The PDK used here is IHP SG13G2 with a modified .lib file: the timing, capacitance and power values were changed, while the .lef, .gds and wire RC files are unchanged. All results below are for the modified .lib, and differ from what the original PDK gives.

### src/rtl/mdu_pkg.sv
// Shared definitions for the HI/LO multiply/divide unit: operation
// encodings, control-state enum and the default datapath width.
package mdu_pkg;

  localparam int MDU_WIDTH = 32;

  typedef enum logic [2:0] {
    MDU_MULT  = 3'b000,
    MDU_MULTU = 3'b001,
    MDU_DIV   = 3'b010,
    MDU_DIVU  = 3'b011,
    MDU_MTHI  = 3'b100,
    MDU_MTLO  = 3'b101,
    MDU_NOP0  = 3'b110,
    MDU_NOP1  = 3'b111
  } mdu_op_e;

  typedef enum logic [1:0] {
    IDLE = 2'b00,
    CALC = 2'b01,
    FIX  = 2'b10
  } mdu_state_e;

endpackage

### src/rtl/mdu_sign_fix.sv
// Conditional two's-complement negate, used both to take operand
// magnitudes and to restore the sign of multiply/divide results.
module mdu_sign_fix
  import mdu_pkg::*;
#(
  parameter int W = MDU_WIDTH
) (
  input  logic         neg_i,
  input  logic [W-1:0] val_i,
  output logic [W-1:0] val_o
);

  assign val_o = neg_i ? (~val_i + {{(W-1){1'b0}}, 1'b1}) : val_i;

endmodule

### src/rtl/mdu_hilo.sv
// Iterative multiply/divide unit with architectural HI/LO registers.
// Define MDU_DIV_EN to build the restoring divider; otherwise DIV/DIVU are no-ops.
module mdu_hilo
  import mdu_pkg::*;
#(
  parameter int WIDTH = MDU_WIDTH
) (
  input  logic             clk,
  input  logic             reset,
  input  logic             start,
  input  logic [2:0]       op,
  input  logic [WIDTH-1:0] rs_data,
  input  logic [WIDTH-1:0] rt_data,
  output logic             busy,
  output logic             done,
  output logic [WIDTH-1:0] hi,
  output logic [WIDTH-1:0] lo
);

  localparam int CW = $clog2(WIDTH);
  localparam logic [CW-1:0] CNT_LAST = CW'(WIDTH - 1);

  mdu_state_e         state_q, state_d;
  logic [CW-1:0]      cnt_q, cnt_d;
  logic [2:0]         op_q, op_d;
  logic [WIDTH-1:0]   opnd_q, opnd_d;
  logic [2*WIDTH-1:0] acc_q, acc_d;
  logic               neg_res_q, neg_res_d;
  logic [WIDTH-1:0]   hi_q, hi_d;
  logic [WIDTH-1:0]   lo_q, lo_d;
  logic               done_q, done_d;

  logic               is_signed_s, is_mul_s, is_div_s, op_div_s;
  logic [WIDTH-1:0]   rs_abs_s, rt_abs_s;
  logic [WIDTH:0]     mul_sum_s;
  logic [2*WIDTH-1:0] mul_next_s, prod_fix_s;

  assign is_signed_s = (op == MDU_MULT) || (op == MDU_DIV);
  assign is_mul_s    = (op == MDU_MULT) || (op == MDU_MULTU);

  mdu_sign_fix #(.W(WIDTH)) u_abs_rs (
    .neg_i(is_signed_s & rs_data[WIDTH-1]), .val_i(rs_data), .val_o(rs_abs_s)
  );
  mdu_sign_fix #(.W(WIDTH)) u_abs_rt (
    .neg_i(is_signed_s & rt_data[WIDTH-1]), .val_i(rt_data), .val_o(rt_abs_s)
  );
  mdu_sign_fix #(.W(2*WIDTH)) u_fix_prod (
    .neg_i(neg_res_q), .val_i(acc_q), .val_o(prod_fix_s)
  );

  // Shift-add: acc = {partial product, remaining multiplier bits}.
  assign mul_sum_s  = {1'b0, acc_q[2*WIDTH-1:WIDTH]} +
                      (acc_q[0] ? {1'b0, opnd_q} : {(WIDTH+1){1'b0}});
  assign mul_next_s = {mul_sum_s, acc_q[WIDTH-1:1]};

`ifdef MDU_DIV_EN
  logic               neg_rem_q, neg_rem_d;
  logic [WIDTH:0]     div_trial_s, div_diff_s;
  logic               div_qbit_s;
  logic [2*WIDTH-1:0] div_next_s;
  logic [WIDTH-1:0]   quot_fix_s, rem_fix_s;

  assign is_div_s = (op == MDU_DIV) || (op == MDU_DIVU);
  assign op_div_s = (op_q == MDU_DIV) || (op_q == MDU_DIVU);

  // Restoring step: acc = {partial remainder, dividend bits / quotient bits}.
  assign div_trial_s = {acc_q[2*WIDTH-1:WIDTH], acc_q[WIDTH-1]};
  assign div_diff_s  = div_trial_s - {1'b0, opnd_q};
  assign div_qbit_s  = ~div_diff_s[WIDTH];
  assign div_next_s  = {(div_qbit_s ? div_diff_s[WIDTH-1:0] : div_trial_s[WIDTH-1:0]),
                        acc_q[WIDTH-2:0], div_qbit_s};

  mdu_sign_fix #(.W(WIDTH)) u_fix_quot (
    .neg_i(neg_res_q), .val_i(acc_q[WIDTH-1:0]), .val_o(quot_fix_s)
  );
  mdu_sign_fix #(.W(WIDTH)) u_fix_rem (
    .neg_i(neg_rem_q), .val_i(acc_q[2*WIDTH-1:WIDTH]), .val_o(rem_fix_s)
  );
`else
  assign is_div_s = 1'b0;
  assign op_div_s = 1'b0;
`endif

  // Control FSM and datapath next-state.
  always_comb begin
    state_d   = state_q;
    cnt_d     = cnt_q;
    op_d      = op_q;
    opnd_d    = opnd_q;
    acc_d     = acc_q;
    neg_res_d = neg_res_q;
    hi_d      = hi_q;
    lo_d      = lo_q;
    done_d    = 1'b0;
`ifdef MDU_DIV_EN
    neg_rem_d = neg_rem_q;
`endif
    case (state_q)
      IDLE: begin
        if (start) begin
          if (is_mul_s || is_div_s) begin
            state_d   = CALC;
            cnt_d     = {CW{1'b0}};
            op_d      = op;
            neg_res_d = is_signed_s & (rs_data[WIDTH-1] ^ rt_data[WIDTH-1]);
`ifdef MDU_DIV_EN
            neg_rem_d = is_signed_s & rs_data[WIDTH-1];
`endif
            if (is_mul_s) begin
              opnd_d = rs_abs_s;
              acc_d  = {{WIDTH{1'b0}}, rt_abs_s};
            end else begin
              opnd_d = rt_abs_s;
              acc_d  = {{WIDTH{1'b0}}, rs_abs_s};
            end
          end else if (op == MDU_MTHI) begin
            hi_d = rs_data;
          end else if (op == MDU_MTLO) begin
            lo_d = rs_data;
          end else begin
            state_d = IDLE;
          end
        end else begin
          state_d = IDLE;
        end
      end
      CALC: begin
`ifdef MDU_DIV_EN
        acc_d = op_div_s ? div_next_s : mul_next_s;
`else
        acc_d = op_div_s ? acc_q : mul_next_s;
`endif
        cnt_d = cnt_q + CW'(1);
        if (cnt_q == CNT_LAST) begin
          state_d = FIX;
        end else begin
          state_d = CALC;
        end
      end
      FIX: begin
        state_d = IDLE;
        done_d  = 1'b1;
        case (op_q)
`ifdef MDU_DIV_EN
          MDU_DIV, MDU_DIVU: begin
            // Divide by zero leaves quotient all-ones; remainder path returns rs.
            lo_d = (opnd_q == {WIDTH{1'b0}}) ? {WIDTH{1'b1}} : quot_fix_s;
            hi_d = rem_fix_s;
          end
`endif
          default: begin
            {hi_d, lo_d} = prod_fix_s;
          end
        endcase
      end
      default: begin
        state_d = IDLE;
      end
    endcase
  end

  // State and architectural register update.
  always_ff @(posedge clk or negedge reset) begin
    if (!reset) begin
      state_q   <= IDLE;
      cnt_q     <= {CW{1'b0}};
      op_q      <= 3'b000;
      opnd_q    <= {WIDTH{1'b0}};
      acc_q     <= {(2*WIDTH){1'b0}};
      neg_res_q <= 1'b0;
      hi_q      <= {WIDTH{1'b0}};
      lo_q      <= {WIDTH{1'b0}};
      done_q    <= 1'b0;
`ifdef MDU_DIV_EN
      neg_rem_q <= 1'b0;
`endif
    end else begin
      state_q   <= state_d;
      cnt_q     <= cnt_d;
      op_q      <= op_d;
      opnd_q    <= opnd_d;
      acc_q     <= acc_d;
      neg_res_q <= neg_res_d;
      hi_q      <= hi_d;
      lo_q      <= lo_d;
      done_q    <= done_d;
`ifdef MDU_DIV_EN
      neg_rem_q <= neg_rem_d;
`endif
    end
  end

  assign busy = (state_q != IDLE);
  assign done = done_q;
  assign hi   = hi_q;
  assign lo   = lo_q;

endmodule

### config.mk
export PLATFORM = ihp-sg13g2
export DESIGN_NAME = mdu_hilo
export DESIGN_NICKNAME = d
export VERILOG_FILES = /design/src/rtl/mdu_pkg.sv /design/src/rtl/mdu_sign_fix.sv /design/src/rtl/mdu_hilo.sv
export SDC_FILE = /design/constraint.sdc
export NUM_CORES = 1
export LEC_CHECK = 0
export BUFFER_PORTS_ARGS = -buffer_cell sg13g2_buf_2
export CORE_ASPECT_RATIO = 1.25
export CORE_MARGIN = 18
export CORE_UTILIZATION = 45
export CTS_BUF_LIST = sg13g2_buf_8
export DETAILED_ROUTE_END_ITERATION = 8
export LIB_FILES = /design/modified/sg13g2_stdcell_typ_1p20V_25C.lib
export SLEW_MARGIN = 0
export SYNTH_ARGS = -nofsm -noshare
export SYNTH_HDL_FRONTEND = slang
export SYNTH_SLANG_ARGS = --single-unit
### constraint.sdc
create_clock -name clk -period 6.6 [get_ports clk]
set_input_delay 1.65 -clock clk [delete_from_list [all_inputs] [get_ports clk]]
set_output_delay 1.65 -clock clk [all_outputs]
set_load 0.01 [all_outputs]
### ihp-sg13g2_excerpts/config.mk
# Some lines of ihp-sg13g2/config.mk
# A value set with ?= is a default, which the design's own settings replace.
export DONT_USE_CELLS += \
sg13g2_lgcp_1 \
sg13g2_sighold \
sg13g2_slgcp_1 \
sg13g2_dfrbp_2
export IO_PLACER_V ?= Metal2
export IO_PLACER_H ?= Metal3
export CORE_MARGIN ?= 17.5
export PLACE_DENSITY ?= 0.65
export MIN_ROUTING_LAYER    ?= Metal2
export MAX_ROUTING_LAYER    ?= Metal5
### ihp-sg13g2_excerpts/tech.lef
# Some lines of ihp-sg13g2/lef/sg13g2_tech.lef
LAYER Metal1
  TYPE ROUTING ;
  DIRECTION HORIZONTAL ;
  PITCH 0.42 ;
  WIDTH 0.16 ;
END Metal1
LAYER Metal2
  TYPE ROUTING ;
  DIRECTION VERTICAL ;
  PITCH 0.48 ;
  WIDTH 0.20 ;
END Metal2
LAYER Metal3
  TYPE ROUTING ;
  DIRECTION HORIZONTAL ;
  PITCH 0.42 ;
  WIDTH 0.20 ;
END Metal3
LAYER Metal4
  TYPE ROUTING ;
  DIRECTION VERTICAL ;
  PITCH 0.48 ;
  WIDTH 0.20 ;
END Metal4
LAYER Metal5
  TYPE ROUTING ;
  DIRECTION HORIZONTAL ;
  PITCH 0.42 ;
  WIDTH 0.20 ;
END Metal5
# Some lines of ihp-sg13g2/lef/sg13g2_stdcell.lef
SITE CoreSite
  CLASS CORE ;
  SIZE 0.48 BY 3.78 ;
END CoreSite
### ihp-sg13g2_excerpts/setRC.tcl
# Some lines of ihp-sg13g2/setRC.tcl
# kohm/um and pF/um, for estimates until the routed wires are extracted.
set_layer_rc -layer Metal2 -resistance 2.53519E-03 -capacitance 1.69121E-04
set_layer_rc -layer Metal3 -resistance 1.54329E-03 -capacitance 1.82832E-04
set_layer_rc -layer Metal4 -resistance 6.31424E-04 -capacitance 1.66454E-04
set_layer_rc -layer Metal5 -resistance 6.84051E-04 -capacitance 8.57431E-05
set_wire_rc -signal -resistance 2.07259E-03 -capacitance 1.73072E-04
set_wire_rc -clock -resistance 2.48603E-03 -capacitance 1.44812E-04
### ihp-sg13g2_excerpts/modified/cells.lib
/* modified .lib (not the original values) */
/* Excerpt of the modified library that the flow read. Cells: for some kinds of gate, the type with
   the most total area after synthesis of run 1. It also covers part of the worst setup path after
   layout of run 1. Delay tables are given for some arcs of that path, cut to the rows and columns
   near its slews and loads. The other tables are samples, cut to their first index points. Other
   cells, attributes and tables are omitted. */
/* /design/modified/sg13g2_stdcell_typ_1p20V_25C.lib (modified) */
library (sg13g2_stdcell_typ_1p20V_25C) {
  delay_model : table_lookup;
  capacitive_load_unit (1,pf);
  leakage_power_unit : "1pW";
  time_unit : "1ns";
  voltage_unit : "1V";
  nom_voltage : 1.2;
  power_lut_template (POWER_7x7ds1) {
    variable_1 : input_transition_time;
    variable_2 : total_output_net_capacitance;
  }
  lu_table_template (TIMING_DELAY_7x7ds1) {
    variable_1 : input_net_transition;
    variable_2 : total_output_net_capacitance;
  }
  power_lut_template (passive_POWER_7x1ds1) {
    variable_1 : input_transition_time;
  }
  cell (sg13g2_a21oi_1) {
    area : 9.072;
    cell_leakage_power : 82.4234;
    pin (Y) {
      direction : "output";
      function : "!((A1*A2)+B1)";
      max_capacitance : 0.3;
      timing () {
        related_pin : "A1";
        timing_sense : negative_unate;
        timing_type : combinational;
        cell_rise (TIMING_DELAY_7x7ds1) {
          index_1 ("0.0186, 0.0966, 0.174");
          index_2 ("0.001, 0.0234");
          values ( \
            "0.0591069, 0.225166", \
            "0.0915362, 0.266064", \
            "0.109288, 0.30045" \
          );
        }
      }
    }
    pin (A1) {
      direction : "input";
      capacitance : 0.00319476;
      rise_capacitance : 0.00316508;
      fall_capacitance : 0.00322444;
    }
    pin (A2) {
      direction : "input";
      capacitance : 0.00323246;
      rise_capacitance : 0.00328157;
      fall_capacitance : 0.00318335;
    }
    pin (B1) {
      direction : "input";
      capacitance : 0.00305099;
      rise_capacitance : 0.00312573;
      fall_capacitance : 0.00297626;
    }
  }
  cell (sg13g2_and2_1) {
    area : 9.072;
    cell_leakage_power : 78.4377;
    pin (X) {
      direction : "output";
      function : "(A*B)";
      max_capacitance : 0.3;
    }
    pin (A) {
      direction : "input";
      capacitance : 0.00200862;
      rise_capacitance : 0.00201005;
      fall_capacitance : 0.00200718;
    }
    pin (B) {
      direction : "input";
      capacitance : 0.00200353;
      rise_capacitance : 0.00204571;
      fall_capacitance : 0.00196136;
    }
  }
  cell (sg13g2_and4_1) {
    area : 14.5152;
    pin (X) {
      direction : "output";
      function : "(A*B*C*D)";
      max_capacitance : 0.3;
      timing () {
        related_pin : "D";
        timing_sense : positive_unate;
        timing_type : combinational;
        cell_rise (TIMING_DELAY_7x7ds1) {
          index_1 ("0.174, 0.3294, 0.6408");
          index_2 ("0.001, 0.0234, 0.039");
          values ( \
            "0.238947, 0.345976, 0.40362", \
            "0.279028, 0.3895, 0.448156", \
            "0.338897, 0.455521, 0.515667" \
          );
        }
      }
    }
    pin (A) {
      direction : "input";
      capacitance : 0.00187212;
      rise_capacitance : 0.00186156;
      fall_capacitance : 0.00188268;
    }
    pin (B) {
      direction : "input";
      capacitance : 0.00197167;
      rise_capacitance : 0.00199891;
      fall_capacitance : 0.00194443;
    }
    pin (C) {
      direction : "input";
      capacitance : 0.00196804;
      rise_capacitance : 0.00200263;
      fall_capacitance : 0.00193345;
    }
    pin (D) {
      direction : "input";
      capacitance : 0.00197433;
      rise_capacitance : 0.00201637;
      fall_capacitance : 0.00193228;
    }
  }
  cell (sg13g2_buf_1) {
    area : 7.2576;
    cell_leakage_power : 75.0156;
    pin (X) {
      direction : "output";
      function : "A";
      max_capacitance : 0.3;
      internal_power () {
        related_pin : "A";
        rise_power (POWER_7x7ds1) {
          index_1 ("0.0186, 0.0966");
          index_2 ("0.001, 0.0234, 0.039");
          values ( \
            "0.00422867, 0.00453207, 0.00452428", \
            "0.00402786, 0.00427654, 0.00433337" \
          );
        }
      }
    }
    pin (A) {
      direction : "input";
      capacitance : 0.00221812;
      rise_capacitance : 0.00224688;
      fall_capacitance : 0.00218937;
    }
  }
  cell (sg13g2_buf_2) {
    area : 9.072;
    pin (X) {
      direction : "output";
      function : "A";
      max_capacitance : 0.6;
      timing () {
        related_pin : "A";
        timing_sense : positive_unate;
        timing_type : combinational;
        cell_fall (TIMING_DELAY_7x7ds1) {
          index_1 ("0.0186, 0.0966");
          index_2 ("0.001, 0.0468");
          values ( \
            "0.0787515, 0.158113", \
            "0.125554, 0.206592" \
          );
        }
      }
    }
    pin (A) {
      direction : "input";
      capacitance : 0.00256687;
      rise_capacitance : 0.00260974;
      fall_capacitance : 0.00252401;
    }
  }
  cell (sg13g2_dfrbpq_1) {
    area : 48.9888;
    cell_leakage_power : 296.099;
    pin (Q) {
      direction : "output";
      function : "IQ";
      max_capacitance : 0.3;
      timing () {
        related_pin : "CLK";
        timing_sense : non_unate;
        timing_type : rising_edge;
        cell_rise (TIMING_DELAY_7x7ds1) {
          index_1 ("0.0186, 0.0966");
          index_2 ("0.001, 0.0234");
          values ( \
            "0.231342, 0.327903", \
            "0.286947, 0.384359" \
          );
        }
      }
    }
    pin (CLK) {
      direction : "input";
      capacitance : 0.00315744;
      rise_capacitance : 0.00338506;
      fall_capacitance : 0.00289187;
      internal_power () {
        rise_power (passive_POWER_7x1ds1) {
          index_1 ("0.0186, 0.0966, 0.174");
          values ( \
            "0.0086165, 0.00831519, 0.00833578" \
          );
        }
      }
    }
    pin (D) {
      direction : "input";
      capacitance : 0.00161837;
      rise_capacitance : 0.00160686;
      fall_capacitance : 0.00162988;
    }
    pin (RESET_B) {
      direction : "input";
      capacitance : 0.00579879;
      rise_capacitance : 0.00581011;
      fall_capacitance : 0.00578935;
    }
    ff (IQ,IQN) {
      clear : "RESET_B'";
      clocked_on : "CLK";
      next_state : "D";
    }
  }
  cell (sg13g2_inv_1) {
    area : 5.4432;
    cell_leakage_power : 52.9227;
    pin (Y) {
      direction : "output";
      function : "!(A)";
      max_capacitance : 0.3;
      timing () {
        related_pin : "A";
        timing_sense : negative_unate;
        timing_type : combinational;
        cell_rise (TIMING_DELAY_7x7ds1) {
          index_1 ("0.0186, 0.0966");
          index_2 ("0.001, 0.0234, 0.039");
          values ( \
            "0.0287906, 0.118856, 0.179392", \
            "0.0557668, 0.178331, 0.241279" \
          );
        }
      }
    }
    pin (A) {
      direction : "input";
      capacitance : 0.00229396;
      rise_capacitance : 0.00233536;
      fall_capacitance : 0.00225257;
    }
  }
  cell (sg13g2_mux2_1) {
    area : 18.144;
    cell_leakage_power : 167.511;
    pin (X) {
      direction : "output";
      function : "(!S*A0)+(S*A1)";
      max_capacitance : 0.3;
      timing () {
        related_pin : "A0";
        timing_sense : positive_unate;
        timing_type : combinational;
        cell_rise (TIMING_DELAY_7x7ds1) {
          index_1 ("0.0186, 0.0966");
          index_2 ("0.001, 0.0234");
          values ( \
            "0.144638, 0.273928", \
            "0.209655, 0.339554" \
          );
        }
      }
    }
    pin (A0) {
      direction : "input";
      capacitance : 0.00278055;
      rise_capacitance : 0.00282301;
      fall_capacitance : 0.00273808;
    }
    pin (A1) {
      direction : "input";
      capacitance : 0.00288461;
      rise_capacitance : 0.0029269;
      fall_capacitance : 0.00284232;
    }
    pin (S) {
      direction : "input";
      capacitance : 0.00505031;
      rise_capacitance : 0.00509659;
      fall_capacitance : 0.00500403;
    }
  }
  cell (sg13g2_nand2_1) {
    area : 7.2576;
    cell_leakage_power : 60.9342;
    pin (Y) {
      direction : "output";
      function : "!(A*B)";
      max_capacitance : 0.3;
    }
    pin (A) {
      direction : "input";
      capacitance : 0.00274163;
      rise_capacitance : 0.00278126;
      fall_capacitance : 0.00270201;
    }
    pin (B) {
      direction : "input";
      capacitance : 0.00282921;
      rise_capacitance : 0.00294123;
      fall_capacitance : 0.00271719;
    }
  }
  cell (sg13g2_nand4_1) {
    area : 10.8864;
    pin (Y) {
      direction : "output";
      function : "!(A*B*C*D)";
      max_capacitance : 0.3;
      timing () {
        related_pin : "C";
        timing_sense : negative_unate;
        timing_type : combinational;
        cell_fall (TIMING_DELAY_7x7ds1) {
          index_1 ("0.0966, 0.174");
          index_2 ("0.0234, 0.039");
          values ( \
            "0.493815, 0.705245", \
            "0.538652, 0.751275" \
          );
        }
      }
    }
    pin (A) {
      direction : "input";
      capacitance : 0.00272748;
      rise_capacitance : 0.00275735;
      fall_capacitance : 0.0026976;
    }
    pin (B) {
      direction : "input";
      capacitance : 0.00285982;
      rise_capacitance : 0.00295163;
      fall_capacitance : 0.00276801;
    }
    pin (C) {
      direction : "input";
      capacitance : 0.00287762;
      rise_capacitance : 0.0029815;
      fall_capacitance : 0.00277373;
    }
    pin (D) {
      direction : "input";
      capacitance : 0.00284937;
      rise_capacitance : 0.00296521;
      fall_capacitance : 0.00273355;
    }
  }
  cell (sg13g2_nor2_1) {
    area : 7.2576;
    cell_leakage_power : 51.4126;
    pin (Y) {
      direction : "output";
      function : "!(A+B)";
      max_capacitance : 0.3;
    }
    pin (A) {
      direction : "input";
      capacitance : 0.00349678;
      rise_capacitance : 0.00346401;
      fall_capacitance : 0.00352956;
    }
    pin (B) {
      direction : "input";
      capacitance : 0.00335692;
      rise_capacitance : 0.00344169;
      fall_capacitance : 0.00327214;
    }
  }
  cell (sg13g2_nor4_2) {
    area : 21.7728;
    pin (Y) {
      direction : "output";
      function : "!(A+B+C+D)";
      max_capacitance : 0.6;
      timing () {
        related_pin : "B";
        timing_sense : negative_unate;
        timing_type : combinational;
        cell_rise (TIMING_DELAY_7x7ds1) {
          index_1 ("0.0966, 0.174, 0.3294");
          index_2 ("0.001, 0.0468");
          values ( \
            "0.2082, 0.644495", \
            "0.234289, 0.678044", \
            "0.270235, 0.741663" \
          );
        }
      }
    }
    pin (A) {
      direction : "input";
      capacitance : 0.00662271;
      rise_capacitance : 0.0065462;
      fall_capacitance : 0.00669921;
    }
    pin (B) {
      direction : "input";
      capacitance : 0.00657473;
      rise_capacitance : 0.00655478;
      fall_capacitance : 0.00659467;
    }
    pin (C) {
      direction : "input";
      capacitance : 0.00652287;
      rise_capacitance : 0.00655517;
      fall_capacitance : 0.00649057;
    }
    pin (D) {
      direction : "input";
      capacitance : 0.00636407;
      rise_capacitance : 0.00657648;
      fall_capacitance : 0.00615165;
    }
  }
  cell (sg13g2_o21ai_1) {
    area : 9.072;
    cell_leakage_power : 105.111;
    pin (Y) {
      direction : "output";
      function : "!((A1+A2)*B1)";
      max_capacitance : 0.3;
      timing () {
        related_pin : "A2";
        timing_sense : negative_unate;
        timing_type : combinational;
        cell_rise (TIMING_DELAY_7x7ds1) {
          index_1 ("0.0186, 0.0966, 0.174");
          index_2 ("0.001, 0.0234, 0.039");
          values ( \
            "0.0742744, 0.274782, 0.411145", \
            "0.11163, 0.32003, 0.456839", \
            "0.137848, 0.36423, 0.501595" \
          );
        }
      }
      internal_power () {
        related_pin : "B1";
        rise_power (POWER_7x7ds1) {
          index_1 ("0.0186, 0.0966, 0.174");
          index_2 ("0.001, 0.0234");
          values ( \
            "0.00172614, 0.00224959", \
            "0.00156982, 0.00200902", \
            "0.00172095, 0.00186158" \
          );
        }
      }
    }
    pin (A1) {
      direction : "input";
      capacitance : 0.00370871;
      rise_capacitance : 0.0038106;
      fall_capacitance : 0.00360681;
    }
    pin (A2) {
      direction : "input";
      capacitance : 0.00367466;
      rise_capacitance : 0.00388029;
      fall_capacitance : 0.00346903;
    }
    pin (B1) {
      direction : "input";
      capacitance : 0.00353059;
      rise_capacitance : 0.00362958;
      fall_capacitance : 0.0034316;
    }
  }
  cell (sg13g2_or2_1) {
    area : 9.072;
    cell_leakage_power : 81.5754;
    pin (X) {
      direction : "output";
      function : "(A+B)";
      max_capacitance : 0.3;
    }
    pin (A) {
      direction : "input";
      capacitance : 0.00274031;
      rise_capacitance : 0.00272982;
      fall_capacitance : 0.00275079;
    }
    pin (B) {
      direction : "input";
      capacitance : 0.0025498;
      rise_capacitance : 0.00260735;
      fall_capacitance : 0.00249225;
    }
  }
  cell (sg13g2_or4_1) {
    area : 14.5152;
    pin (X) {
      direction : "output";
      function : "(A+B+C+D)";
      max_capacitance : 0.3;
      timing () {
        related_pin : "D";
        timing_sense : positive_unate;
        timing_type : combinational;
        cell_fall (TIMING_DELAY_7x7ds1) {
          index_1 ("0.0186, 0.0966, 0.174, 0.3294");
          index_2 ("0.001, 0.0234");
          values ( \
            "0.195597, 0.31614", \
            "0.231541, 0.352576", \
            "0.264862, 0.386452", \
            "0.317986, 0.441761" \
          );
        }
      }
    }
    pin (A) {
      direction : "input";
      capacitance : 0.00287251;
      rise_capacitance : 0.00288713;
      fall_capacitance : 0.00285789;
    }
    pin (B) {
      direction : "input";
      capacitance : 0.00277184;
      rise_capacitance : 0.0028108;
      fall_capacitance : 0.00273289;
    }
    pin (C) {
      direction : "input";
      capacitance : 0.00273547;
      rise_capacitance : 0.00279206;
      fall_capacitance : 0.0026789;
    }
    pin (D) {
      direction : "input";
      capacitance : 0.00264434;
      rise_capacitance : 0.00276009;
      fall_capacitance : 0.00252859;
    }
  }
  cell (sg13g2_xor2_1) {
    area : 14.5152;
    cell_leakage_power : 121.979;
    pin (X) {
      direction : "output";
      function : "(A^B)";
      max_capacitance : 0.3;
      timing () {
        related_pin : "A";
        timing_sense : non_unate;
        timing_type : combinational;
        cell_rise (TIMING_DELAY_7x7ds1) {
          index_1 ("0.0186, 0.0966, 0.174");
          index_2 ("0.001, 0.0234, 0.039");
          values ( \
            "0.11158, 0.362267, 0.533963", \
            "0.165945, 0.425157, 0.597411", \
            "0.199215, 0.478097, 0.651793" \
          );
        }
      }
    }
    pin (A) {
      direction : "input";
      capacitance : 0.0053431;
      rise_capacitance : 0.00540669;
      fall_capacitance : 0.0052795;
    }
    pin (B) {
      direction : "input";
      capacitance : 0.00477612;
      rise_capacitance : 0.0048516;
      fall_capacitance : 0.00470064;
    }
  }
}
# results with the modified .lib
== Yosys cells after proc, flatten, opt, wreduce, memory -nomap -nowiden ==
Cells that the tools add are included.

* Bitwise logic cells: 7
* Equal/unequal tests: 15
* Muxes and demuxes: 26
* Reductions and logical operators: 12
* Add/subtract/negate cells: 5

{| class="wikitable"
|+ Operators by type and width
! kind !! count
|-
| 32-bit two-way mux || 10
|-
| 64-bit two-way mux || 3
|-
| 32-bit case mux with 2 select lines || 2
|-
| 64-bit case mux with 2 select lines || 1
|-
| 32-bit by 1-bit adder with 32-bit output, second input constant || 2
|-
| 64-bit by 1-bit adder with 64-bit output, second input constant || 1
|-
| 32-bit NOT || 2
|-
| 64-bit NOT || 1
|-
| 32-bit by 32-bit adder with 33-bit output || 1
|-
| 2-bit != test, second input constant || 6
|-
| 2-bit two-way mux || 5
|-
| 5-bit two-way mux || 2
|-
| 5-bit case mux with 2 select lines || 1
|-
| 4-bit != test, second input constant || 2
|-
| 3-bit == test, second input constant || 2
|-
| 3-bit AND reduction || 2
|-
| 2-bit nonzero test || 3
|-
| 5-bit by 1-bit adder with 5-bit output, second input constant || 1
|-
| 5-bit == test, second input constant || 1
|-
| 5-bit AND reduction || 1
|-
| 2-bit case mux with 2 select lines || 1
|-
| 4-bit AND reduction || 1
|-
| 1-bit bitwise AND || 3
|-
| 3-bit by 1-bit == test with 1-bit output, second input constant || 1
|-
| other kinds (9) || 10
|}

* Output and inout bits: 66
* Flip-flop bits (word level): 169

== Logic depth before layout (Yosys ltp) ==
Gate-level depths: netlist of run 1.

* Word-level depth: 7
* Gate-level depth with buffers: 18
* Gate-level depth less buffers: 12

== Cells and area by module ==
Synthesis of run 1 repeated with hierarchy kept, for this count alone.

* Cells, all modules: 1,661
* Area, all modules: 23,020.0 um^2

{| class="wikitable"
|+ By module, submodules not included
! module !! times used !! cells each !! area each (um^2)
|-
| mdu_hilo || 1 || 1,237 || 18,289.9
|-
| mdu_sign_fix (u_fix_prod) || 1 || 228 || 2,520.2
|-
| mdu_sign_fix (u_abs_rs ...) || 2 || 98 || 1,105.0
|}

== Worst setup path after synthesis of run 1 ==
No wires, ideal clock.

* Kind: input port to flip-flop
* Start point: input rt_data[1]
* End point: register acc_q[30]
* Data arrival time: 4.812 ns
* Library setup time: 0.202 ns
* Path buffers: 5
* Stages on the path: 17
* Path slack: 1.586 ns
* Cell sequence: buf_2 > nor4_2 > and4_1 > buf_2 > nand4_1 > buf_2 > or4_1 > buf_1 > nor4_2 > nand3b_1 > or3_1 > buf_2 > or4_1 > nor3_2 > nor2_1 > xnor2_1 > o21ai_1

* Longest elaborated chain between the ends: 6

{| class="wikitable"
|+ RTL lines
! element !! RTL line !! RTL
|-
| from (decl) || mdu_hilo.sv:13 || <nowiki>input logic [WIDTH-1:0] rt_data,</nowiki>
|-
| 32-bit NOT || mdu_sign_fix.sv:13 || <nowiki>assign val_o = neg_i ? (~val_i + {{(W-1){1'b0}}, 1'b1}) : val_i;</nowiki>
|-
| 32-bit by 1-bit adder with 32-bit output || mdu_sign_fix.sv:13 ||
|-
| 32-bit two-way mux || mdu_sign_fix.sv:13 ||
|-
| 64-bit two-way mux || mdu_hilo.sv:101 || <nowiki>if (is_mul_s || is_div_s) begin</nowiki>
|-
| 64-bit two-way mux || mdu_hilo.sv:100 || <nowiki>if (start) begin</nowiki>
|-
| 64-bit case mux with 2 select lines || mdu_hilo.sv:98 || <nowiki>case (state_q)</nowiki>
|-
| to (signal assigned) || mdu_hilo.sv:169 || <nowiki>acc_q <= {(2*WIDTH){1'b0}};</nowiki>
|-
| to (decl) || mdu_hilo.sv:27 || <nowiki>logic [2*WIDTH-1:0] acc_q, acc_d;</nowiki>
|}

Every way passes these cells. The select of a mux whose other input is x is not followed.
A chain may end at the register's enable or synchronous reset.

== Worst setup path after layout of run 1 ==
* Start point: input rs_data[0]
* End point: register opnd_q[31]

* Longest elaborated chain between the ends: 3

{| class="wikitable"
|+ RTL lines
! element !! RTL line !! RTL
|-
| from (decl) || mdu_hilo.sv:12 || <nowiki>input logic [WIDTH-1:0] rs_data,</nowiki>
|-
| 32-bit NOT || mdu_sign_fix.sv:13 ||
|-
| 32-bit by 1-bit adder with 32-bit output || mdu_sign_fix.sv:13 ||
|-
| 32-bit two-way mux || mdu_sign_fix.sv:13 ||
|-
| to (signal assigned) || mdu_hilo.sv:168 || <nowiki>opnd_q <= {WIDTH{1'b0}};</nowiki>
|-
| to (signal assigned) || mdu_hilo.sv:181 || <nowiki>opnd_q <= opnd_d;</nowiki>
|-
| to (decl) || mdu_hilo.sv:26 || <nowiki>logic [WIDTH-1:0] opnd_q, opnd_d;</nowiki>
|}

Every way passes these cells.

== The excerpt's cells in the synthesized netlist of run 1 ==
{| class="wikitable"
|+ Cells by type
! cell type !! count !! total area (um^2)
|-
| dfrbpq_1 || 169 || 8,279.1
|-
| o21ai_1 || 206 || 1,868.8
|-
| buf_1 || 218 || 1,582.2
|-
| xor2_1 || 96 || 1,393.5
|-
| nand2_1 || 163 || 1,183.0
|-
| nor2_1 || 163 || 1,183.0
|-
| a21oi_1 || 129 || 1,170.3
|-
| mux2_1 || 54 || 979.8
|-
| and2_1 || 46 || 417.3
|-
| or2_1 || 33 || 299.4
|-
| inv_1 || 54 || 293.9
|-
| or4_1 || 14 || 203.2
|-
| nor4_2 || 7 || 152.4
|-
| nand4_1 || 11 || 119.8
|-
| and4_1 || 8 || 116.1
|-
| buf_2 || 11 || 99.8
|-
| types not in the excerpt (17) || 319 || 3,815.8
|-
| total || 1,701 || 23,157.3
|}

== Cell delays on the worst setup path of the routed design of run 1 ==
With extracted wires. A load is pins plus wire; the timer also models wire resistance, so a delay can differ from the table's value at that load.

* Kind: input port to flip-flop
* Input arrival: 1.6500 ns

{| class="wikitable"
|+ Arcs
! cell type !! timing arc !! transitions !! input wire delay (ns) !! input transition (ns) !! fanout !! output load (pF) !! cell delay (ns)
|-
| buf_2 || A->X || fall->fall || 0.0000 || 0.0001 || 7 || 0.0435 || 0.1401
|-
| nor4_2 || B->Y || fall->rise || 0.0003 || 0.1014 || 3 || 0.0110 || 0.3048
|-
| and4_1 || D->X || rise->rise || 0.0001 || 0.2466 || 4 || 0.0185 || 0.3423
|-
| nand4_1 || D->Y || rise->fall || 0.0002 || 0.1266 || 3 || 0.0171 || 0.4256
|-
| nor4_2 || D->Y || fall->rise || 0.0001 || 0.3850 || 4 || 0.0270 || 0.5123
|-
| and4_1 || D->X || rise->rise || 0.0010 || 0.4934 || 3 || 0.0148 || 0.3802
|-
| nand4_1 || C->Y || rise->fall || 0.0002 || 0.1119 || 3 || 0.0259 || 0.5365
|-
| or3_1 || C->X || fall->fall || 0.0010 || 0.5344 || 4 || 0.0158 || 0.3979
|-
| or4_1 || D->X || fall->fall || 0.0001 || 0.1159 || 3 || 0.0120 || 0.2995
|-
| or3_1 || C->X || fall->fall || 0.0001 || 0.0975 || 2 || 0.0129 || 0.2524
|-
| o21ai_1 || A2->Y || fall->rise || 0.0002 || 0.0884 || 1 || 0.0042 || 0.1375
|-
| nand3_1 || C->Y || rise->fall || 0.0000 || 0.1086 || 1 || 0.0046 || 0.1861
|-
| o21ai_1 || B1->Y || fall->rise || 0.0000 || 0.2692 || 1 || 0.0020 || 0.1012
|}

* Data arrival time: 5.6700 ns
* Required time: 6.7902 ns
* Path slack: 1.1202 ns

# results with the modified .lib
==> results of run 1 <==
==> through the flow <==
step | cell area (um^2) | setup slack, ns
final | 24870 | 1.120
after global routing | 24870 | 0.8519
after CTS | 24870 | 1.211
after detailed placement | 23670 | 0.7705
after global placement | 23670 | 0.8969
after floorplan | 23160 | 1.586
==> sequential cells by signal, indices dropped and copies added (netlist names) <==
register and flops:
hi 32, neg_res_q 1, acc_q 64, state_q 2
opnd_q 32, cnt_q 5, lo 32, done 1
==> final timing paths <==
check,from,end,slack (ns),cells after the start
max,rs_data[0],opnd_q[31],1.12,13
min in group asynchronous,reset,acc_q[2],1.61,1
min,cnt_q[4],cnt_q[4],0.44,1
max in group asynchronous,reset,acc_q[48],3.48,5
max reg2reg,acc_q[2],hi[31],1.33,12
min reg2reg,cnt_q[4],cnt_q[4],0.44,1
==> cells in the mapped netlist (all sizes together) (18+ instances only) <==
cell | number | area [um^2]
nand2 | 163 | 1183
nand3 | 53 | 480.8
nor3 | 25 | 234.1
xnor2 | 88 | 1277
or3 | 18 | 228.6
buf | 241 | 1892
dfrbpq | 169 | 8279
inv | 56 | 308.4
a21oi | 129 | 1170
a22oi | 45 | 488.2
o21ai | 206 | 1869
nor2 | 163 | 1183
and2 | 46 | 417.3
mux2 | 54 | 979.8
or2 | 33 | 299.4
xor2 | 96 | 1393
==> per-layer routing <==
metal,track usage,vias up
Metal5,0,-
Metal4,0.0003738,2
Metal3,0.1458,283
Metal2,0.2461,5340
Metal1,-,5989
==> power groups by stage <==
stage	clock (W)	sequential (W)	combinational [W]
after floorplan	0	0.00172	0.00151
after detailed placement	0	0.00194	0.00184
after global placement	0	0.00193	0.00181
after global routing	0.000791	0.00198	0.00208
final	0.000736	0.00193	0.00185
after CTS	0.000740	0.00193	0.00185
==> logic make-up after synthesis <==
family / synth area share
buffers and inverters: 0.09504
xor gates and xnor gates: 0.1153
AOI/OAI and AO/OA: 0.1699
muxes: 0.04231
and+or+nand+nor: 0.2199
DFF: 0.3575
==> area by class of cell <==
type                       instances  area share
inverter                          56     0.01240
sequential                       169      0.3329
clock inverter                     9    0.001970
clock buffer                      49     0.04647
timing repair buffer             297     0.09651
multi-input combinational       1235      0.5098
==> results.json, run 1 <==
{
  "max_cap_viol_count": 0,
  "via_count": 11610,
  "grt_use_total": 0.09539,
  "hold_buffers": 0,
  "max_freq_mhz": 182.5,
  "drt-vias-per-instance": 6.399,
  "htree_levels": 5,
  "die_x_um": 238.9,
  "critPathBufInv": 1,
  "top_layer": "Metal5",
  "drv_slew": 0,
  "drv_fanout": 1,
  "grt_pass1_wl_um": 78130,
  "taps": 0,
  "area_growth_pct": 7.396,
  "layout_commonest_cell": "o21ai_1",
  "fin_skew_ns": 0.01440,
  "setup_viol": 0,
  "timing.hold.ws_ns": 0.4369,
  "synth-seq-area-share": 0.3575,
  "p_seq_frac": 0.427,
  "ir_drop_mv": 5.883,
  "required_ns": 6.79,
  "first_pass_iters": 4,
  "grt_max_degree": 17,
  "grt_overflow_total": 0,
  "share_comb_of_total_power": 0.410,
  "ant_nets": 0,
  "ys_seq_elements": 169,
  "place_hpwl_um": 40540,
  "wire_per_inst_um": 27.91,
  "leakage_nw": 1139,
  "cp-start-kind": "input port",
  "path_clk_slew_ns": 0.03,
  "cp-end-kind": "flop",
  "metal2Wirelength_um": 27100,
  "ys.warnings.count": 1,
  "instances_no_fill": 1815,
  "antenna_found_initial": 0,
  "cts_root_buffer": "buf_8",
  "drc": 0,
  "io_buffer_count": 135,
  "nFillCells": 3037,
  "syn-num-nets": 1771,
  "routed_wl_um": 50660,
  "cp_slowest_stage_delay_ns": 0.54,
  "finalCritPeriodShare": 0.8303,
  "dr_wl_metal3_um": 21610,
  "num_io_pins": 136,
  "diodes": 0,
  "arrival_ns": 5.67,
  "post_synth.cell_area_avg_um2": 13.61,
  "hold_violations": 0,
  "start_util": 0.4583,
  "max-clock-path-buffers": 3,
  "die_h_um": 289.6,
  "drt-initial-drc-count": 658,
  "multi_input_comb_area_um2": 12680,
  "post_cts_resized": 0,
  "rsz0062_at_grt": "false",
  "cts_made_buffers": 49,
  "violations": "fanout limit",
  "ys_types": 33,
  "syn_inst": 1701,
  "clock-sinks": 169,
  "status": "finished with violations",
  "switchingPower_w": 0.001772,
  "drive_gt1_frac": 0.1074,
  "crit_slowest_cell": "nand4_1",
  "tns_ns": 0,
  "cts_tree": "built",
  "p_total_w": 0.004515,
  "p_per_area_nw_per_um2": 181.5,
  "route.metal4.wl_um": 1936,
  "path_max_fanout": 7,
  "worst_pin_slew_ns": 1.149,
  "rows": 66,
  "core-area_um2": 50530,
  "regArea_um2": 8279,
  "path_cells": "buf_2, nor4_2, and4_1, nand4_1, nor4_2, and4_1, nand4_1, or3_1, or4_1, or3_1, o21ai_1, nand3_1, o21ai_1",
  "final_cell_mix": "o21ai_1, dfrbpq_1, nor2_1, nand2_1, buf_1",
  "nets": 1878,
  "critPathTopFamily": "simple AND/OR/NAND/NOR gates",
  "crit_type": "input port to flop",
  "relSlewSlack": 0.5420,
  "insertion_delay_ns": 0.42,
  "utilization": 0.4922,
  "period_minus_slack_ns": 5.480,
  "place_congestion": 0.5354,
  "p_sw_frac": 0.3924,
  "pwr-share-clk": 0.163,
  "dp_cells": 1757,
  "cts_setup_buffers": 0,
  "grt_pass1_vias": 11420,
  "internal_power_w": 0.002742,
  "holdCritPathClass": "flop to flop",
  "dieArea_um2": 69200,
  "synthFlopType": "dfrbpq_1",
  "synth_area_um2": 23160
}
(Power assumes the default switching activity.)
==> run 2: changes to the inputs <==
Clock period 6.6 ns to 5.25 ns, I/O delays scaled along.
# results with the modified .lib
==> results.json, run 2 (synthesis gave the netlist of run 1 again) <==
{
  "finalCritPeriodShare": 0.9129,
  "die_h_um": 289.6,
  "route.metal4.wl_um": 2173,
  "required_ns": 5.44,
  "holdCritPathClass": "flop to flop",
  "taps": 0,
  "via_count": 11810,
  "top_register": "acc_q",
  "die_x_um": 238.9,
  "period_minus_slack_ns": 4.793,
  "ir_drop_mv": 5.402,
  "area_growth_pct": 7.670,
  "fin_skew_ns": 0.009249,
  "place_hpwl_um": 41340,
  "r2r_start": "acc_q[0]",
  "leakage_nw": 1134,
  "regArea_um2": 8279,
  "path_max_fanout": 7,
  "r2r_cells": 16,
  "wire_per_inst_um": 28.32,
  "rrSetupSlack_ns": 0.72,
  "crit_type": "input port to flop",
  "grt_overflow_total": 0,
  "drv_fanout": 1,
  "post_cts_resized": 0,
  "path_clk_slew_ns": 0.04,
  "cts_made_buffers": 49,
  "max-clock-path-buffers": 3,
  "core-area_um2": 50530,
  "diodes": 0,
  "rsz0062_at_grt": "false",
  "clock-sinks": 169,
  "status": "finished with violations",
  "grt_max_degree": 17,
  "hold_start": "cnt_q[4]",
  "cts_setup_buffers": 0,
  "grt_pass1_wl_um": 79420,
  "rows": 66,
  "antenna_found_initial": 0,
  "insertion_delay_ns": 0.42,
  "num_io_pins": 136,
  "place_congestion": 0.5348,
  "cts_tree": "built",
  "max_freq_mhz": 208.6,
  "dp_cells": 1765,
  "htree_levels": 5,
  "largest_reg_flops": 64,
  "tns_ns": 0,
  "drive_gt1_frac": 0.1086,
  "final_cell_mix": "o21ai_1, dfrbpq_1, buf_1",
  "crit_slowest_cell": "nor4_2",
  "timing.hold.ws_ns": 0.4446,
  "drt-vias-per-instance": 6.479,
  "instances_no_fill": 1823,
  "ant_nets": 0,
  "max_cap_viol_count": 0,
  "nFillCells": 3045,
  "worst_pin_slew_ns": 0.7914,
  "io_buffer_count": 135,
  "drt-initial-drc-count": 760,
  "metal2Wirelength_um": 27680,
  "cp-end-kind": "flop",
  "dr_wl_metal3_um": 21760,
  "arrival_ns": 4.98,
  "cp_slowest_stage_delay_ns": 0.42,
  "setup_viol": 0,
  "violations": "fanout limit",
  "hold_violations": 0,
  "start_util": 0.4583,
  "hold_buffers": 0,
  "cts_root_buffer": "buf_8",
  "layout_commonest_cell": "o21ai_1",
  "routed_wl_um": 51630,
  "grt_pass1_vias": 11490,
  "drc": 0,
  "path_cells": "buf_2, nor4_2, and4_1, nand4_1, nor4_2, and4_1, nand4_1, buf_1, or3_1, or4_1, or3_1, o21ai_1, nand3_1, o21ai_1",
  "top_layer": "Metal5",
  "hold_path_end": "cnt_q[4]",
  "p_per_area_nw_per_um2": 228.7,
  "holdPathStages": 1,
  "nets": 1886,
  "multi_input_comb_area_um2": 12680,
  "cp-start-kind": "input port",
  "relSlewSlack": 0.6844,
  "first_pass_iters": 4,
  "drv_slew": 0,
  "dieArea_um2": 69200,
  "grt_use_total": 0.09737,
  "r2r-end": "acc_q[60]"
}
[run 2: how the worst max path moves through the flow]
stage / start / depth (start not counted) / slack, ns / end
floorplan: rt_data[1] / 17 / 0.57 / acc_q[30]
global placement: rs_data[0] / 14 / 0.15 / opnd_q[30]
detailed placement: rs_data[0] / 14 / 0.09 / opnd_q[31]
CTS: rs_data[0] / 14 / 0.53 / opnd_q[31]
global route: rs_data[0] / 14 / 0.22 / opnd_q[30]
finish: rs_data[0] / 14 / 0.46 / opnd_q[31]
[run 2: final cells by class]
class,instances,share of cell area
repair buffers,305,0.09881
clock buffers,49,0.04635
multi-input cells,1235,0.5085
clock inverters,9,0.001965
flip-flops and latches,169,0.3320
inverters,56,0.01237
[run 2: critical path, delay by kind of cell]
kind / cells / cell delay [ns]
AO/OA/AOI/OAI: 2 / 0.24
buffers and inverters: 2 / 0.35
AND/OR/NAND/NOR: 10 / 3.08
[run 2: per-stage QoR]
step | cell area, um^2 | total power (W) | setup WS, ns | utilization
after floorplan | 23160 | 0.004069 | 0.5730 | -
after CTS | 24940 | 0.005700 | 0.5267 | 0.4934
after detailed placement | 23730 | 0.004757 | 0.08928 | 0.4696
after global routing | 24940 | 0.006103 | 0.2164 | 0.4934
after global placement | 23730 | 0.004704 | 0.1455 | 0.4696
final | 24940 | 0.005703 | 0.4571 | 0.4934
[run 2: layer usage]
layer | vias to the layer above | track usage
Metal3 | 319 | 0.1454
Metal1 | 6028 | -
Metal2 | 5460 | 0.2540
Metal5 | - | 0
Metal4 | 5 | 0.001994
[run 2: report_power, final]
group | internal (W) | switching, W
Combinational | 0.000941 | 0.00141
Sequential | 0.00200 | 0.000416
Clock | 0.000511 | 0.000424
Total | 0.00345 | 0.00225
